[config.mk]
export PLATFORM = ihp-sg13g2
export DESIGN_NAME = apb_slave_mem
export DESIGN_NICKNAME = d
export VERILOG_FILES = /design/src/rtl/apb_slave_mem.sv
export SDC_FILE = /design/constraint.sdc
export NUM_CORES = 1
export LEC_CHECK = 0
export BUFFER_PORTS_ARGS = -buffer_cell sg13g2_buf_4
export CAP_MARGIN = 15
export CORE_MARGIN = 17
export CORE_UTILIZATION = 55
export CTS_CLUSTER_SIZE = 4
export DETAILED_ROUTE_END_ITERATION = 12
export PLACE_DENSITY = 0.75
export REMOVE_ABC_BUFFERS = 1
export SLEW_MARGIN = 30
export SYNTH_ARGS = -nofsm -noshare
export SYNTH_HDL_FRONTEND = slang
export SYNTH_SLANG_ARGS = --single-unit
[constraint.sdc]
create_clock -name pclk -period 4.5 [get_ports pclk]
set_clock_uncertainty 0.2 [all_clocks]
set_input_delay 1.35 -clock pclk [delete_from_list [all_inputs] [get_ports pclk]]
set_output_delay 1.35 -clock pclk [all_outputs]
set_load 0.005 [all_outputs]
[src/rtl/apb_slave_mem.sv]
// APB completer with a small word-addressed memory, byte strobes, programmable
// wait states and error responses for bad address, misalignment and unprivileged word-0 writes.
module apb_slave_mem #(
  parameter int                       ADDRESS_WIDTH = 32,
  parameter int                       DATA_WIDTH    = 32,
  parameter int                       MEM_DEPTH     = 16,
  parameter logic [ADDRESS_WIDTH-1:0] BASE_ADDR     = '0
) (
  input  logic                      pclk,
  input  logic                      preset,
  input  logic                      psel,
  input  logic                      penable,
  input  logic                      pwrite,
  input  logic [ADDRESS_WIDTH-1:0]  paddr,
  input  logic [DATA_WIDTH-1:0]     pwdata,
  input  logic [DATA_WIDTH/8-1:0]   pstrb,
  input  logic [2:0]                pprot,
  input  logic [3:0]                cfg_wait_states,
  output logic [DATA_WIDTH-1:0]     prdata,
  output logic                      pready,
  output logic                      pslverr
);

  localparam int BYTES     = DATA_WIDTH / 8;
  localparam int LANE_BITS = $clog2(BYTES);
  localparam int IDX_W     = (MEM_DEPTH > 1) ? $clog2(MEM_DEPTH) : 1;
  localparam logic [ADDRESS_WIDTH-1:0] SPAN      = ADDRESS_WIDTH'(MEM_DEPTH * BYTES);
  localparam logic [ADDRESS_WIDTH-1:0] LANE_MASK = ADDRESS_WIDTH'(BYTES - 1);

  typedef enum logic [1:0] {IDLE, SETUP, ACCESS} state_t;

  state_t                   state;
  logic [ADDRESS_WIDTH-1:0] addr_q;
  logic                     write_q;
  logic [DATA_WIDTH-1:0]    wdata_q;
  logic [BYTES-1:0]         strb_q;
  logic                     priv_q;
  logic [3:0]               wait_q;
  logic [3:0]               wait_cnt;
  logic [DATA_WIDTH-1:0]    mem [MEM_DEPTH];

  logic [ADDRESS_WIDTH-1:0] offset;
  logic [IDX_W-1:0]         word_idx;
  logic                     in_range, aligned, priv_err, xfer_err;
  logic [DATA_WIDTH-1:0]    rd_word;
  logic                     start, done_now, wr_en;

  // Only the privilege bit matters; the other protection bits are accepted and dropped.
  logic unused_prot;
  assign unused_prot = ^pprot[2:1];

  always_comb begin
    offset   = addr_q - BASE_ADDR;
    in_range = (addr_q >= BASE_ADDR) && (offset < SPAN);
    aligned  = (addr_q & LANE_MASK) == '0;
    word_idx = IDX_W'(offset >> LANE_BITS);
    priv_err = write_q && (offset == '0) && !priv_q;
    xfer_err = !in_range || !aligned || priv_err;
    rd_word  = in_range ? mem[word_idx] : '0;
  end

  // A new transfer can be latched from IDLE or straight out of a completing cycle.
  assign start    = psel && !penable &&
                    ((state == IDLE) || ((state == ACCESS) && pready));
  assign done_now = ((state == SETUP) && psel && penable && (wait_q == 4'd0)) ||
                    ((state == ACCESS) && psel && !pready && (wait_cnt <= 4'd1) &&
                     (wait_q != 4'd0));
  assign wr_en    = (state == ACCESS) && pready && psel && write_q && !pslverr;

  always_ff @(posedge pclk) begin
    if (preset) begin
      state    <= IDLE;
      wait_cnt <= '0;
      pready   <= 1'b0;
      pslverr  <= 1'b0;
      prdata   <= '0;
      // NOTE: storage is reset word by word because a reset must read back as zero;
      // this keeps the array in flops rather than a RAM macro.
      for (int i = 0; i < MEM_DEPTH; i++) mem[i] <= '0;
    end else begin
      // NOTE: non-blocking assignments let the write below use the old latched
      // address/data even when a back-to-back transfer relatches them on this edge.
      if (wr_en) begin
        for (int b = 0; b < BYTES; b++)
          if (strb_q[b]) mem[word_idx][8*b +: 8] <= wdata_q[8*b +: 8];
      end

      if (start) begin
        addr_q  <= paddr;
        write_q <= pwrite;
        wdata_q <= pwdata;
        strb_q  <= pstrb;
        priv_q  <= pprot[0];
        wait_q  <= cfg_wait_states;
      end

      case (state)
        IDLE:   if (start) state <= SETUP;
        SETUP:  begin
          if (psel && penable) begin
            state    <= ACCESS;
            wait_cnt <= wait_q;
          end else begin
            state <= IDLE;
          end
        end
        ACCESS: begin
          if (!psel)       state <= IDLE;
          else if (pready) state <= start ? SETUP : IDLE;
          else if (wait_cnt > 4'd1) wait_cnt <= wait_cnt - 4'd1;
        end
        default: state <= IDLE;
      endcase

      pready  <= done_now;
      pslverr <= done_now && xfer_err;
      prdata  <= (done_now && !write_q && !xfer_err) ? rd_word : '0;
    end
  end

endmodule

[ihp-sg13g2_excerpts/config.mk]
# Some lines of ihp-sg13g2/config.mk
# The design's config.mk overrides what is set with ?=.
export DONT_USE_CELLS += \
sg13g2_lgcp_1 \
sg13g2_sighold \
sg13g2_slgcp_1 \
sg13g2_dfrbp_2
export IO_PLACER_V ?= Metal2
export IO_PLACER_H ?= Metal3
export CORE_MARGIN ?= 17.5
export PLACE_DENSITY ?= 0.65
export MIN_ROUTING_LAYER    ?= Metal2
export MAX_ROUTING_LAYER    ?= Metal5
[ihp-sg13g2_excerpts/tech.lef]
# Some lines of ihp-sg13g2/lef/sg13g2_tech.lef
LAYER Metal2
  TYPE ROUTING ;
  DIRECTION VERTICAL ;
  PITCH 0.48 ;
  WIDTH 0.20 ;
END Metal2
LAYER Metal3
  TYPE ROUTING ;
  DIRECTION HORIZONTAL ;
  PITCH 0.42 ;
  WIDTH 0.20 ;
END Metal3
LAYER Metal4
  TYPE ROUTING ;
  DIRECTION VERTICAL ;
  PITCH 0.48 ;
  WIDTH 0.20 ;
END Metal4
LAYER Metal5
  TYPE ROUTING ;
  DIRECTION HORIZONTAL ;
  PITCH 0.42 ;
  WIDTH 0.20 ;
END Metal5
# Some lines of ihp-sg13g2/lef/sg13g2_stdcell.lef
SITE CoreSite
  CLASS CORE ;
  SIZE 0.48 BY 3.78 ;
END CoreSite
[ihp-sg13g2_excerpts/setRC.tcl]
# Some lines of ihp-sg13g2/setRC.tcl
# Resistance in kohm and capacitance in pF, per um of wire. Final timing uses extracted values instead.
set_layer_rc -layer Metal2 -resistance 2.53519E-03 -capacitance 1.69121E-04
set_layer_rc -layer Metal3 -resistance 1.54329E-03 -capacitance 1.82832E-04
set_layer_rc -layer Metal4 -resistance 6.31424E-04 -capacitance 1.66454E-04
set_layer_rc -layer Metal5 -resistance 6.84051E-04 -capacitance 8.57431E-05
set_wire_rc -signal -resistance 2.07259E-03 -capacitance 1.73072E-04
set_wire_rc -clock -resistance 2.48603E-03 -capacitance 1.44812E-04
[ihp-sg13g2_excerpts/cells.lib]
/* Parts of the Liberty data used for synthesis and timing (excerpt, values as in the source).
   Cells: for some kinds of gate, the type with the most total area after synthesis of run 1. Some
   cells of the worst setup path after synthesis of run 1 are included. Delay tables are given for
   some arcs of that path, cut to the rows and columns near its slews and loads. Of an arc's
   conditions, only those that set its delay on the path are kept. Other cells, attributes and
   tables are omitted. */
/* ihp-sg13g2/lib/sg13g2_stdcell_typ_1p20V_25C.lib */
library (sg13g2_stdcell_typ_1p20V_25C) {
  delay_model : table_lookup;
  capacitive_load_unit (1,pf);
  leakage_power_unit : "1pW";
  time_unit : "1ns";
  voltage_unit : "1V";
  input_threshold_pct_fall : 50;
  input_threshold_pct_rise : 50;
  nom_temperature : 25;
  nom_voltage : 1.2;
  output_threshold_pct_fall : 50;
  output_threshold_pct_rise : 50;
  slew_lower_threshold_pct_fall : 20;
  slew_lower_threshold_pct_rise : 20;
  slew_upper_threshold_pct_fall : 80;
  slew_upper_threshold_pct_rise : 80;
  operating_conditions (sg13g2_stdcell_typ_1p20V_25C) {
    process : 1;
    temperature : 25;
    voltage : 1.2;
  }
  lu_table_template (TIMING_DELAY_7x7ds1) {
    variable_1 : input_net_transition;
    variable_2 : total_output_net_capacitance;
  }
  cell (sg13g2_buf_4) {
    area : 14.5152;
    pin (X) {
      direction : "output";
      function : "A";
      timing () {
        related_pin : "A";
        timing_sense : positive_unate;
        timing_type : combinational;
        cell_fall (TIMING_DELAY_7x7ds1) {
          index_1 ("0.0186, 0.0966");
          index_2 ("0.001, 0.0936, 0.156");
          values ( \
            "0.0624446, 0.126646, 0.162059", \
            "0.0998451, 0.165055, 0.200625" \
          );
        }
      }
    }
    pin (A) {
      direction : "input";
      capacitance : 0.00370215;
      rise_capacitance : 0.0038592;
      fall_capacitance : 0.00354511;
    }
  }
  cell (sg13g2_dfrbpq_1) {
    area : 48.9888;
    cell_leakage_power : 510.516;
    pin (Q) {
      direction : "output";
      function : "IQ";
    }
    pin (CLK) {
      direction : "input";
      capacitance : 0.00276968;
      rise_capacitance : 0.00296935;
      fall_capacitance : 0.00253673;
    }
    pin (D) {
      direction : "input";
      capacitance : 0.00141962;
      rise_capacitance : 0.00140953;
      fall_capacitance : 0.00142972;
    }
    pin (RESET_B) {
      direction : "input";
      capacitance : 0.00508666;
      rise_capacitance : 0.00509659;
      fall_capacitance : 0.00507838;
    }
    ff (IQ,IQN) {
      clear : "RESET_B'";
      clocked_on : "CLK";
      next_state : "D";
    }
  }
  cell (sg13g2_mux2_1) {
    area : 18.144;
    cell_leakage_power : 246.339;
    pin (X) {
      direction : "output";
      function : "(!S*A0)+(S*A1)";
      timing () {
        related_pin : "S";
        timing_sense : negative_unate;
        timing_type : combinational;
        when : "(A0 * !A1)";
        cell_rise (TIMING_DELAY_7x7ds1) {
          index_1 ("0.0186, 0.0966, 0.174");
          index_2 ("0.001, 0.0234, 0.039");
          values ( \
            "0.115562, 0.184804, 0.228487", \
            "0.148863, 0.218209, 0.261906", \
            "0.169573, 0.238893, 0.282511" \
          );
        }
      }
    }
    pin (A0) {
      direction : "input";
      capacitance : 0.00278055;
      rise_capacitance : 0.00282301;
      fall_capacitance : 0.00273808;
    }
    pin (A1) {
      direction : "input";
      capacitance : 0.00288461;
      rise_capacitance : 0.0029269;
      fall_capacitance : 0.00284232;
    }
    pin (S) {
      direction : "input";
      capacitance : 0.00505031;
      rise_capacitance : 0.00509659;
      fall_capacitance : 0.00500403;
    }
  }
  cell (sg13g2_nand2_2) {
    area : 10.8864;
    pin (Y) {
      direction : "output";
      function : "!(A*B)";
      timing () {
        related_pin : "B";
        timing_sense : negative_unate;
        timing_type : combinational;
        cell_fall (TIMING_DELAY_7x7ds1) {
          index_1 ("0.0186, 0.0966");
          index_2 ("0.001, 0.0468");
          values ( \
            "0.0335398, 0.133185", \
            "0.0573555, 0.170153" \
          );
        }
      }
    }
    pin (A) {
      direction : "input";
      capacitance : 0.00559162;
      rise_capacitance : 0.00568422;
      fall_capacitance : 0.00549903;
    }
    pin (B) {
      direction : "input";
      capacitance : 0.00571313;
      rise_capacitance : 0.00595231;
      fall_capacitance : 0.00547395;
    }
  }
  cell (sg13g2_nor2b_1) {
    area : 9.072;
    cell_leakage_power : 130.258;
    pin (Y) {
      direction : "output";
      function : "!(A+!B_N)";
    }
    pin (A) {
      direction : "input";
      capacitance : 0.00292348;
      rise_capacitance : 0.00299738;
      fall_capacitance : 0.00284958;
    }
    pin (B_N) {
      direction : "input";
      capacitance : 0.00226593;
      rise_capacitance : 0.00229613;
      fall_capacitance : 0.00223574;
    }
  }
  cell (sg13g2_nor4_2) {
    area : 21.7728;
    pin (Y) {
      direction : "output";
      function : "!(A+B+C+D)";
      timing () {
        related_pin : "C";
        timing_sense : negative_unate;
        timing_type : combinational;
        cell_rise (TIMING_DELAY_7x7ds1) {
          index_1 ("0.0186, 0.0966");
          index_2 ("0.001, 0.0468");
          values ( \
            "0.0914896, 0.366506", \
            "0.115165, 0.392629" \
          );
        }
      }
    }
    pin (A) {
      direction : "input";
      capacitance : 0.00575888;
      rise_capacitance : 0.00569235;
      fall_capacitance : 0.0058254;
    }
    pin (B) {
      direction : "input";
      capacitance : 0.00571716;
      rise_capacitance : 0.00569981;
      fall_capacitance : 0.0057345;
    }
    pin (C) {
      direction : "input";
      capacitance : 0.00567206;
      rise_capacitance : 0.00570015;
      fall_capacitance : 0.00564397;
    }
    pin (D) {
      direction : "input";
      capacitance : 0.00553397;
      rise_capacitance : 0.00571868;
      fall_capacitance : 0.00534926;
    }
  }
}
* Word level (Yosys, flattened, before mapping) *
Memories as Yosys holds them, arrays and structs flattened. A register that Yosys moved wholly into a read port is not among the register bits.
Index checks and enable logic that the tools add are counted.

storage, ports and cells
  logic and storage cells = 100
  bits in registers = 82
  input port bits = 80
  memories = 1
  RAM bits = 512

cells by class
  $add $sub $neg = 1
  reductions and logical operators = 42
  mux-type cells = 32
  equal/unequal tests = 8
  magnitude comparators = 3
  bitwise operators = 3

memory list
  memory  depth  bits a word  rd ports  clocked after memory_dff  wr ports  RTL line  text
  mem     16     32           1         1                         16        40        logic [DATA_WIDTH-1:0] mem [MEM_DEPTH];

operators with widths
  operator             number
  $logic_not 32->1     2
  $lt 32x7->1 const B  1
  $mux 32              1
  $reduce_or 32->1     1
  $mux 4               6
  $logic_and 1x1->1    19
  $mux 1               19
  $logic_not 1->1      8
  $mux 2               4
  $pmux 4 s2           1
  $ne 2x2->1 const B   3
  $pmux 2 s3           1
  $reduce_and 5->1     1
  $gt 4x1->1 const B   1
  $le 4x1->1 const B   1
  $logic_not 4->1      1
  $logic_or 1x1->1     4
  $ne 2x1->1 const B   2
  $reduce_and 2->1     2
  $reduce_bool 4->1    1
  $sub 4x1->4 const B  1
  $ne 3x3->1 const B   1
  $not 1->1            3
  $reduce_or 3->1      1
  4 further kinds      4

* Depth between registers and ports, before layout *
Gate-level depths: netlist of run 1.

  word-level depth = 10
  mapped depth = 9
  depth with buffers taken out = 4

* Worst setup path before layout of run 1 *
OpenSTA, ideal clock, no wires.

  path type = input port to flip-flop
  from = input psel
  to = memory mem[8][10]
  data required time = 4.182 ns
  data arrival time = 2.195 ns
  stages = 9
  path slack = 1.987 ns
  library setup time = 0.118 ns
  cells stage by stage = buf_8 nand3b_1 buf_4 nor4_2 buf_8 buf_16 nand2_2 buf_8 mux2_1

RTL lines
  element      RTL line  text
  from (decl)  11        input logic psel,
  to (decl)    40

* The excerpt's cells in the synthesized netlist of run 1 *
cells by type
  cell              number  area (um^2)
  dfrbpq_1          626     30667.0
  mux2_1            586     10632.4
  nor2b_1           519     4708.4
  buf_4             47      682.2
  nand2_2           41      446.3
  nor4_2            4       87.1
  other types (27)  601     10005.8
  all cells         2424    57229.2

* Cell delays on the worst setup path before layout of run 1 *
OpenSTA, ideal clock, no wires.

start of the path
  path type = input port to flip-flop
  arrival at the input port = 1.3500 ns

arc by arc
  cell      timing arc  transitions   slew at the input (ns)  load (pF)  cell delay (ns)  arrival at the output (ns)
  buf_8     A to X      rise to rise  0.0000                  0.0143     0.0520           1.4020
  nand3b_1  B to Y      rise to fall  0.0199                  0.0036     0.0721           1.4742
  buf_4     A to X      fall to fall  0.0572                  0.0355     0.1051           1.5793
  nor4_2    C to Y      fall to rise  0.0425                  0.0087     0.1452           1.7244
  buf_8     A to X      rise to rise  0.1361                  0.0359     0.1203           1.8447
  buf_16    A to X      rise to rise  0.0364                  0.0595     0.0762           1.9209
  nand2_2   B to Y      rise to fall  0.0294                  0.0084     0.0533           1.9742
  buf_8     A to X      fall to fall  0.0641                  0.0400     0.0986           2.0728
  mux2_1    S to X      fall to rise  0.0318                  0.0014     0.1225           2.1953

at the end point
  data arrival time = 2.1953 ns
  data required time = 4.1819 ns
  path slack = 1.9866 ns

==> results by group, run 1 <==
Route
  – Drt via density: ~5.9
  – Highest routed metal layer: Metal5
  – Number of remaining DRC errors: 0
  – Metal4 wire len: 1.31 mm
  – Metal3 WL: 45.6 mm
  – Drt total wl: 101 mm
  – Drt wl/cell: slightly above 30 um
  – Drt first-iter violations: around 1000
  – Iteration count of the initial detailed-routing pass: 5
  – Post-route ant nets: 0
  – Vias: 19600
  – Metal2 WL: between 50 and 60 mm

Yosys
  – Post-Syn Area: 57200 sq um
  – Synth area leaders: dfrbpq_1 (54%), mux2_1 (19%), mux4_1 (8.5%)
  – Compound-Gate Fraction of Synth Area: 1.55%
  – Post-synthesis mux area share: 27.1%
  – Main combinational cell family by area after synthesis: multiplexers
  – Post-synth cell types: 33
  – Xor/xnor cell area share of the yosys netlist: 0%
  – Synth warn: 1
  – Mapped Avg Cell Area: 23.6 sq um
  – Largest area contributor in the netlist: dfrbpq_1
  – Post-synth top area share: 53.6%
  – Synth Register Bits: 626
  – Cells after Synth: 2424
  – Synth Flop Type: dfrbpq_1
  – Simple-Gate Fraction of Synth Area: between 10% and 20%
  – Register area share after synthesis: 53.6%

Global routing
  – GRT overflow: 0
  – Pin count of the biggest net entering global routing: 17
  – Vias in the first global route: 21500
  – Antenna violations before repair: 0
  – GRT Util Overall: 10.5%
  – First-pass GRT wire length: 157 mm

STA
  – Final critical-path required period: between 3000 and 4000 ps
  – Post-route setup slack: around 1200 ps
  – Period utilisation layout: 73.8%
  – Maximum clock rate: about 0.30 GHz
  – Worst Tran Pin Value: 652 ps
  – Number of setup violations in the final report: 0
  – Rel. slew slack: 74.0%
  – Setup_tns: 0 ps
  – Hold violation total from the final report: 0
  – RSZ-0062 raised after global routing: no
  – Final slew viol count: 0
  – Max-fanout violation count: 1

Clocking
  – CTS Hold Bufs: 0
  – Clock Sinks: 626
  – # H-tree levels: 5
  – CTS tree: built
  – Worst-path clk slew: 20 ps
  – Clk root buf: buf_16
  – Post-CTS setup buffers: 0
  – Count of cells resized by post-cts repair: 0
  – Later-pin clock latency in the skew report: approximately 400 ps
  – Clock buffer count from CTS: 206
  – Clock Tree Buf Depth: 4

Floorplan
  – Core area: 102000 sq um
  – Die area: 127000 sq um
  – Initial Utilization: 56.0%
  – Row count: 84
  – Ports: 114
  – Die span in y: 357 um
  – Tapcell count: 0
  – Die width: 357 um

Place
  – Routability cong.: 0.531
  – Post-DP HPWL: 71.4 mm
  – Port Buf Inserts: 111
  – Pre-CTS setup slack: 755 ps

Hold path
  – Hold Crit Class: reg -> reg
  – Worst Hold Launch: addr_q[15]$_DFFE_PP_

Worst setup path
  – Critical path launch point: psel
  – Type of element launching the critical path: input port
  – Critical Path RT: 4580 ps
  – CP arrival: 3400 ps
  – Reg-to-reg startpoint: addr_q[3]$_DFFE_PP_
  – Maximum fanout along the worst path: 8
  – Kind of critical path: in -> reg
  – Critical Path End Type: flip-flop

Run status
  – Status: finished with violations
  – Failing checks: fanout limit

Pwr
  – Cell Pwr Density: 255 nW/um^2
  – Overall Power: 18.2 mW
  – Leakage power: 2570 nW
  – VDD IR max: 3.98 mV

Layout
  – Ant diodes: 0
  – Layout Utilization: a little over two thirds
  – Area grow syn2layout: 24.4%
  – Layout cell share with drive strength beyond 1: 11.7%
  – Nets: 3409

Run
  – Max-Cap Viols: 0
-- final timing paths --
check	end	slack, ps	depth (start not counted)
setup / recovery	mem[0][27]$_SDFFCE_PN0P_	1180	7
setup reg to reg	prdata[27]$_SDFF_PP0_	1770	8
hold / removal	addr_q[15]$_DFFE_PP_	110	1
hold reg to reg	addr_q[15]$_DFFE_PP_	110	1
-- worst max-delay path: stages --
cell	delay (ps)
buf_4	80
nand3b_1	390
nor4_2	400
buf_1	340
buf_1	200
nand2_1	410
mux2_1	220
-- cells in the final DEF, fill, tap and decap left out --
cell type	instances
nand3_1	2
buf_2	9
inv_1	7
or2_1	1
dfrbpq_1	626
a22oi_1	64
nor3_2	5
nor2_1	3
tiehi	626
buf_16	209
nor2b_1	519
nor4_2	4
nand2_2	41
nor4_1	10
mux4_1	128
o21ai_1	6
mux2_1	586
nor2_2	11
or3_1	4
a21oi_1	3
nand2_1	30
and3_1	1
a221oi_1	4
inv_2	1
buf_4	111
nor3_1	34
a21o_1	4
buf_1	233
nand2b_1	9
nand3b_1	4
nand4_1	2
and2_1	33
or4_1	1
-- stage by stage --
step	instance area [sq um]	instances	hold WS (ps)
after floorplan	58300	2768	97.5
after global placement	61700	3121	107
after detailed placement	61700	3121	112
after CTS	71200	3331	117
after global routing	71200	3331	127
final	71200	3331	114
-- final cells by class --
cell class | instances | area [sq um]
clock buffers | 209 | 9480
clock inverters | 1 | 7.26
fillers | 4124 | 31100
inverters | 7 | 38.1
multi-input cells | 1509 | 23100
flip-flops and latches | 626 | 30700
tie cells | 626 | 4540
repair buffers | 353 | 3380
-- power breakdown --
| group | switching, mW | total [mW] | internal, mW |
|---|---|---|---|
| clock | 2.32 | 9.05 | 6.73 |
| combinational | 0.622 | 1.30 | 0.679 |
| sequential | 0.0863 | 7.80 | 7.72 |
| total | 3.03 | 18.2 | 15.1 |
-- cell usage after synthesis (7+ instances only) --
cell type / n
dfrbpq_1: 626
mux2_1: 586
nor2b_1: 519
buf_1: 133
mux4_1: 128
a22oi_1: 64
buf_8: 52
buf_4: 47
buf_2: 45
nand2_2: 41
nor3_1: 34
and2_1: 33
nand2_1: 30
nor2_2: 11
nor4_1: 10
nand2b_1: 9
inv_1: 7
-- state kept, by name, indices dropped and copies added, names as in the netlist, 2 cells and up --
register  count
strb_q        4
wdata_q      32
state         2
addr_q       32
wait_q        4
wait_cnt      4
mem         512
prdata       32
-- metal layers --
metal   GRT usage [%]  up-vias
Metal1              -    10300
Metal2           25.5     9126
Metal3           17.0      239
Metal4         0.0962        5
Metal5              0        -
-- cell families (layout without fill, tap and decap cells) --
| logic type | count (synthesis) | count (layout) |
|---|---|---|
| buf+inv | 288 | 570 |
| other cells | 1 | 626 |
| mux | 714 | 714 |
| simple gates | 714 | 714 |
| flops | 626 | 626 |
| compound gates | 81 | 81 |
(Power assumes the default switching activity.)
==> run 2: changes to the inputs <==
Clock period 4.5 ns to 3.5 ns, I/O delays scaled along.
==> run 2 against run 1 <==
  * The flow still finishes with violations (fanout limit)
  * Sequential power increased by 28%
  * Cell count rose by 0.78%
  * Die area unchanged
  * Routed wire length rose by 0.63%
  * Largest cell class unchanged
==> results by group, run 2 (synthesis gave the netlist of run 1 again) <==
Run status
  – Status: finished with violations
  – Failing checks: fanout limit

Route
  – Drt via density: 5.81 (-1.4%)
  – Metal4 wire len: 1.30 mm (-0.23%)
  – Vias: 19500 (-0.60%)
  – Post-route ant nets: 0 (unchanged)
  – Drt total wl: 102 mm (+0.63%)
  – Drt wl/cell: 30.4 um (-0.15%)
  – Drt first-iter violations: 958 (-4.7%)
  – Number of remaining DRC errors: 0 (unchanged)
  – Metal2 WL: 54.4 mm (about the same)
  – Metal3 WL: 46.2 mm (+1.3%)
  – Iteration count of the initial detailed-routing pass: 5 (unchanged)
  – Highest routed metal layer: Metal5

Run
  – Max-Cap Viols: 0 (unchanged)

Clocking
  – # H-tree levels: 5 (unchanged)
  – Clk root buf: buf_16
  – Later-pin clock latency in the skew report: 400 ps (about the same)
  – CTS Hold Bufs: 0 (unchanged)
  – Clock Sinks: 626 (unchanged)
  – Clock Tree Buf Depth: 4 (unchanged)
  – Post-CTS setup buffers: 0 (unchanged)
  – Worst-path clk slew: 20 ps (about the same)
  – Count of cells resized by post-cts repair: 0 (unchanged)
  – CTS tree: built
  – Clock buffer count from CTS: 206 (unchanged)

Worst setup path
  – Slowest CP cell: nor4_2
  – CP arrival: 2740 ps (-660 ps)
  – Worst path bufs/invs: 2 (-1)
  – Kind of critical path: in -> reg
  – Critical Path End Type: flip-flop
  – Delay-heaviest family, CP: simple AND/OR/NAND/NOR gates
  – Type of element launching the critical path: input port
  – Worst-path cell chain: buf_4 > nand3b_1 > nor4_2 > nand2_1 > buf_2 > mux2_1
  – Slowest stage delay, CP: 490 ps (+80 ps)
  – Maximum fanout along the worst path: 7 (-1)
  – Critical Path RT: 3570 ps (-1010 ps)

STA
  – Hold violation total from the final report: 0 (unchanged)
  – Final critical-path required period: 2670 ps
  – Max-fanout violation count: 1 (unchanged)
  – Rel. slew slack: 76.7% (+2.7 points)
  – Worst Tran Pin Value: 585 ps (-67.2 ps)
  – Period utilisation layout: 76.3%
  – Final slew viol count: 0 (unchanged)
  – Number of setup violations in the final report: 0 (unchanged)
  – Worst Hold Margin: 113 ps (-1.32 ps)
  – Post-route setup slack: 830 ps (-347 ps)
  – Maximum clock rate: 0.374 GHz
  – RSZ-0062 raised after global routing: no

Global routing
  – Vias in the first global route: 21400 (-0.55%)
  – GRT Util Overall: 10.5% (+0.052 points)
  – Antenna violations before repair: 0 (unchanged)
  – GRT overflow: 0 (unchanged)
  – Pin count of the biggest net entering global routing: 17 (unchanged)
  – First-pass GRT wire length: 158 mm (+0.48%)

Layout
  – Max reg flops: 512 (unchanged)
  – Layout cell share with drive strength beyond 1: 11.8% (+0.088 points)
  – Most frequent cells in the layout: dfrbpq_1 (626), tiehi (626), mux2_1 (586)
  – Fill cells: 4191 (+1.6%)
  – Largest register by flop count: mem
  – Nets: 3435 (+0.76%)
  – Area grow syn2layout: 24.8%
  – Post-route insts no fill: 3357 (+0.78%)
  – Ant diodes: 0 (unchanged)

Place
  – Pre-CTS setup slack: 418 ps (-337 ps)
  – Routability cong.: 0.531 (unchanged)
  – Post-DP HPWL: 72.2 mm (+1.1%)
  – Port Buf Inserts: 111 (unchanged)
  – Placed Instances: 3147 (+0.83%)

Floorplan
  – Die area: 127000 sq um (unchanged)
  – Row count: 84 (unchanged)
  – Die span in y: 357 um (unchanged)
  – Die width: 357 um (unchanged)
  – Ports: 114 (unchanged)
  – Tapcell count: 0 (unchanged)
  – Initial Utilization: 56.0% (unchanged)
  – Core area: 102000 sq um (unchanged)

Pwr
  – VDD IR max: 6.58 mV (+65%)
  – Cell Pwr Density: 327 nW/um^2 (+28%)
  – Leakage power: 2550 nW (-0.75%)

Hold path
  – Hold Crit Class: reg -> reg
## run 2: cell types whose count changed in the layout (fill, tap and decap cells not counted), sizes merged
| cell | delta |
|---|---|
| buf | +26 |
## run 2: worst reg2reg max path, stage delays in order (launching register included)
cell,delay [ps]
dfrbpq_1,400
buf_2,260
buf_1,260
buf_2,270
buf_1,360
mux4_1,330
a22oi_1,100
and2_1,120
nor3_1,40
## run 2: per-layer routing
| metal | global-route usage (%) | vias up |
|---|---|---|
| Metal5 | 0 | - |
| Metal4 | 0.0995 | 2 |
| Metal3 | 17.2 | 201 |
| Metal2 | 25.5 | 9005 |
| Metal1 | - | 10300 |
## run 2: stage by stage
| step | total power [mW] | instance area, sq um | setup TNS (ps) | util, % |
|---|---|---|---|---|
| final | 23.4 | 71400 | 0 | 69.8 |
| after global routing | 23.9 | 71400 | 0 | 69.8 |
| after CTS | 23.4 | 71400 | 0 | 69.8 |
| after floorplan | 11.9 | 58300 | -981040 | - |
| after global placement | 11.7 | 61900 | 0 | 60.5 |
| after detailed placement | 11.8 | 61900 | 0 | 60.5 |
## run 2: layout make-up
| class | count | area, sq um | share of cell area, % |
|---|---|---|---|
| sequential | 626 | 30700 | 42.9 |
| multi-input combinational | 1509 | 23100 | 32.3 |
| clock buffer | 209 | 9480 | 13.3 |
| tie | 626 | 4540 | 6.36 |
| timing repair buffer | 379 | 3610 | 5.06 |
| inverter | 7 | 38.1 | 0.0534 |
| clock inverter | 1 | 7.26 | 0.0102 |
## run 2: path summary, 6_finish.rpt
kind / start / endpoint / slack [ps] / depth (start not counted)
setup / recovery: psel / mem[1][4]$_SDFFCE_PN0P_ / 830 / 6
hold / removal: addr_q[23]$_DFFE_PP_ / addr_q[23]$_DFFE_PP_ / 110 / 1
hold reg to reg: addr_q[23]$_DFFE_PP_ / addr_q[23]$_DFFE_PP_ / 110 / 1
setup reg to reg: addr_q[3]$_DFFE_PP_ / prdata[27]$_SDFF_PP0_ / 1050 / 8
## run 2: power by group
group          internal, mW  switching, mW
clock                  8.65           3.00
sequential             9.92          0.112
combinational         0.875          0.799
total                  19.4           3.91
==> run 3: changes to the inputs <==
Settings changed: ABC_AREA set to 1, PLACE_DENSITY 0.75 to 0.74.
Clock period 3.5 ns to 2.5 ns, I/O delays scaled along.
==> run 3 against run 2 <==
  * Sequential power increased by 40%
  * The run still ends with fanout limit unresolved
  * Die area increased by 14%
  * Hold slack got worse by 28 ps
  * Register-to-register slack got worse by 630 ps
  * First-iteration DRC count increased by 24%
  * Utilization decreased by 2.5 points
  * Synthesized area increased by 15%
  * Cell count increased by 50%
==> results by group, run 3 <==
Run status
  – Status: finished with violations
  – Failing checks: fanout limit

Floorplan
  – Tapcell count: 0 (unchanged)
  – Core area: 119000 sq um (+16%)
  – Die span in y: 380 um (+6.7%)
  – Row count: 91 (+8.3%)
  – Initial Utilization: 55.5% (-0.48 points)
  – Die area: 145000 sq um (+14%)
  – Ports: 114 (unchanged)
  – Die width: 380 um (+6.7%)

Yosys
  – Post-synth top cells: nand2_2 (985), dfrbpq_1 (626), nand3_1 (580)
  – Synth warn: 1 (unchanged)
  – Post-synth top area share: 46.5% (-7.1 points)
  – Synth Register Bits: 626 (unchanged)
  – Top-count cell post-synth: nand2_2
  – Register area share after synthesis: 46.5% (-7.1 points)
  – Post-synth cell types: 28 (-15%)
  – Largest area contributor in the netlist: dfrbpq_1
  – Mapped Avg Cell Area: 16.6 sq um (-30%)
  – Post-Syn Area: 66000 sq um (+15%)
  – Cells after Synth: 3980 (+64%)
  – Synth Flop Type: dfrbpq_1
  – Synth area leaders: dfrbpq_1 (46%), nand2_2 (16%), nand3_1 (8.0%)

Layout
  – Commonest non-fill, non-tap cell in the layout: nand2_2
  – Fill cells: 5630 (+34%)
  – Most frequent cells in the layout: nand2_2 (985), dfrbpq_1 (626), tiehi (626)
  – Max reg flops: 512 (unchanged)
  – Ant diodes: 0 (unchanged)
  – Largest register by flop count: mem
  – Nets: 5119 (+49%)
  – Layout cell share with drive strength beyond 1: 30.2% (+18 points)
  – Multi-input logic area: 27900 sq um (+21%)
  – Area grow syn2layout: 21.4%
  – Reg area: 30700 sq um (unchanged)

STA
  – Number of setup violations in the final report: 0 (unchanged)
  – Max-fanout violation count: 1 (unchanged)
  – Worst Tran Pin Value: 425 ps (-160 ps)
  – Period utilisation layout: a little over four fifths
  – Maximum clock rate: 0.480 GHz
  – Post-route setup slack: 416 ps (-414 ps)
  – Rel. slew slack: 83.1% (+6.4 points)
  – RSZ-0062 raised after global routing: no
  – Final critical-path required period: 2080 ps
  – Hold violation total from the final report: 0 (unchanged)
  – Final slew viol count: 0 (unchanged)

Hold path
  – Hold Crit Class: reg -> reg

Pwr
  – Cell Pwr Density: 403 nW/um^2 (+23%)
  – Overall Power: 32.3 mW (+38%)
  – VDD IR max: 14.8 mV (+120%)
  – Leakage power: 3110 nW (+22%)

Route
  – Number of remaining DRC errors: 0 (unchanged)
  – Drt via density: 5.29 (-9.0%)
  – Vias: 26700 (+37%)
  – Post-route ant nets: 0 (unchanged)
  – Drt first-iter violations: 1189 (+24%)
  – Drt wl/cell: 25.0 um (-18%)
  – Drt total wl: 126 mm (+24%)
  – Iteration count of the initial detailed-routing pass: 4 (-1)

Clocking
  – # H-tree levels: 5 (unchanged)
  – Clock Sinks: 626 (unchanged)
  – CTS tree: built
  – Count of cells resized by post-cts repair: 0 (unchanged)
  – Later-pin clock latency in the skew report: 400 ps (about the same)
  – CTS Hold Bufs: 0 (unchanged)
  – Post-CTS setup buffers: 0 (unchanged)
  – Clock Tree Buf Depth: 4 (unchanged)
  – Clock buffer count from CTS: 206 (unchanged)
  – Worst-path clk slew: 20 ps (about the same)
  – Clk root buf: buf_16

Global routing
  – Vias in the first global route: 27700 (+30%)
  – First-pass GRT wire length: 195 mm (+24%)
  – GRT overflow: 0 (unchanged)
  – Pin count of the biggest net entering global routing: 17 (unchanged)
  – GRT Util Overall: 11.4% (+0.87 points)
  – Antenna violations before repair: 0 (unchanged)

Worst setup path
  – Kind of critical path: reg -> reg
  – Critical Path RT: 2550 ps (-1020 ps)
  – CP arrival: 2140 ps (-600 ps)
  – Type of element launching the critical path: flip-flop
  – Maximum fanout along the worst path: 8 (+1)
  – Critical Path End Type: flip-flop

Place
  – Post-DP HPWL: 93.7 mm (+30%)
  – Pre-CTS setup slack: 192 ps (-226 ps)
  – Port Buf Inserts: 111 (unchanged)
  – Routability cong.: 0.474 (-11%)

Run
  – Max-Cap Viols: 0 (unchanged)
## run 3: routing by layer
layer	vias to the layer above	global-route usage, %	routed length [um]
Metal5	-	0	0
Metal2	11700	27.8	67200
Metal3	428	18.3	55100
Metal4	0	0.277	3550
Metal1	14500	-	-
## run 3: kinds of logic after synthesis
family / after synthesis / synth area share [%]
buffers and inverters: 415 / 11.2
DFF: 626 / 46.5
and+or+nand+nor: 2852 / 40.1
AOI/OAI and AO/OA: 16 / 0.223
other: 1 / 0.0110
xor gates and xnor gates: 1 / 0.0220
muxes: 69 / 1.90
## run 3: power by group
part	switching (mW)	internal, mW
sequential	0.156	13.9
clock	4.28	12.1
combinational	1.44	0.415
## run 3: final timing paths
kind,startpoint,endpoint,slack (ps),depth (start not counted)
max reg2reg,addr_q[3]$_DFFE_PP_,prdata[20]$_SDFF_PP0_,420,12
min,mem[11][26]$_SDFFCE_PN0P_,mem[11][26]$_SDFFCE_PN0P_,80,2
min reg2reg,mem[11][26]$_SDFFCE_PN0P_,mem[11][26]$_SDFFCE_PN0P_,80,2
max,addr_q[3]$_DFFE_PP_,prdata[20]$_SDFF_PP0_,420,12
## run 3: final cells by class
class,instances,share of cell area (%)
repair buffers,524,6.27
inverters,117,3.07
clock inverters,1,0.00906
tie cells,626,5.67
flip-flops and latches,626,38.3
clock buffers,209,11.8
multi-input cells,2938,34.8
## run 3: per-stage QoR
stage          utilization (%)  cells  hold WS [ps]  instance area, sq um  TNS (ps)
6_report                  67.4   5041          84.8                 80100         0
5_1_grt                   67.4   5041          96.1                 80100         0
4_1_cts                   67.4   5041          86.5                 80100         0
3_5_place_dp              59.4   4831          80.2                 70600         0
3_3_place_gp              59.4   4831          75.9                 70600         0
2_1_floorplan                -   4307          67.6                 65600  -1006640
## run 3: worst max-delay path, stage by stage (launching register included)
cell      delay [ps]
dfrbpq_1         250
buf_1            170
nand2_2          130
buf_1            160
buf_1            220
buf_1            240
nor2b_1           80
nor2_1           130
nand2_1           90
nand2_1           50
nand2_1           50
nor2_1            80
nor2_2            60
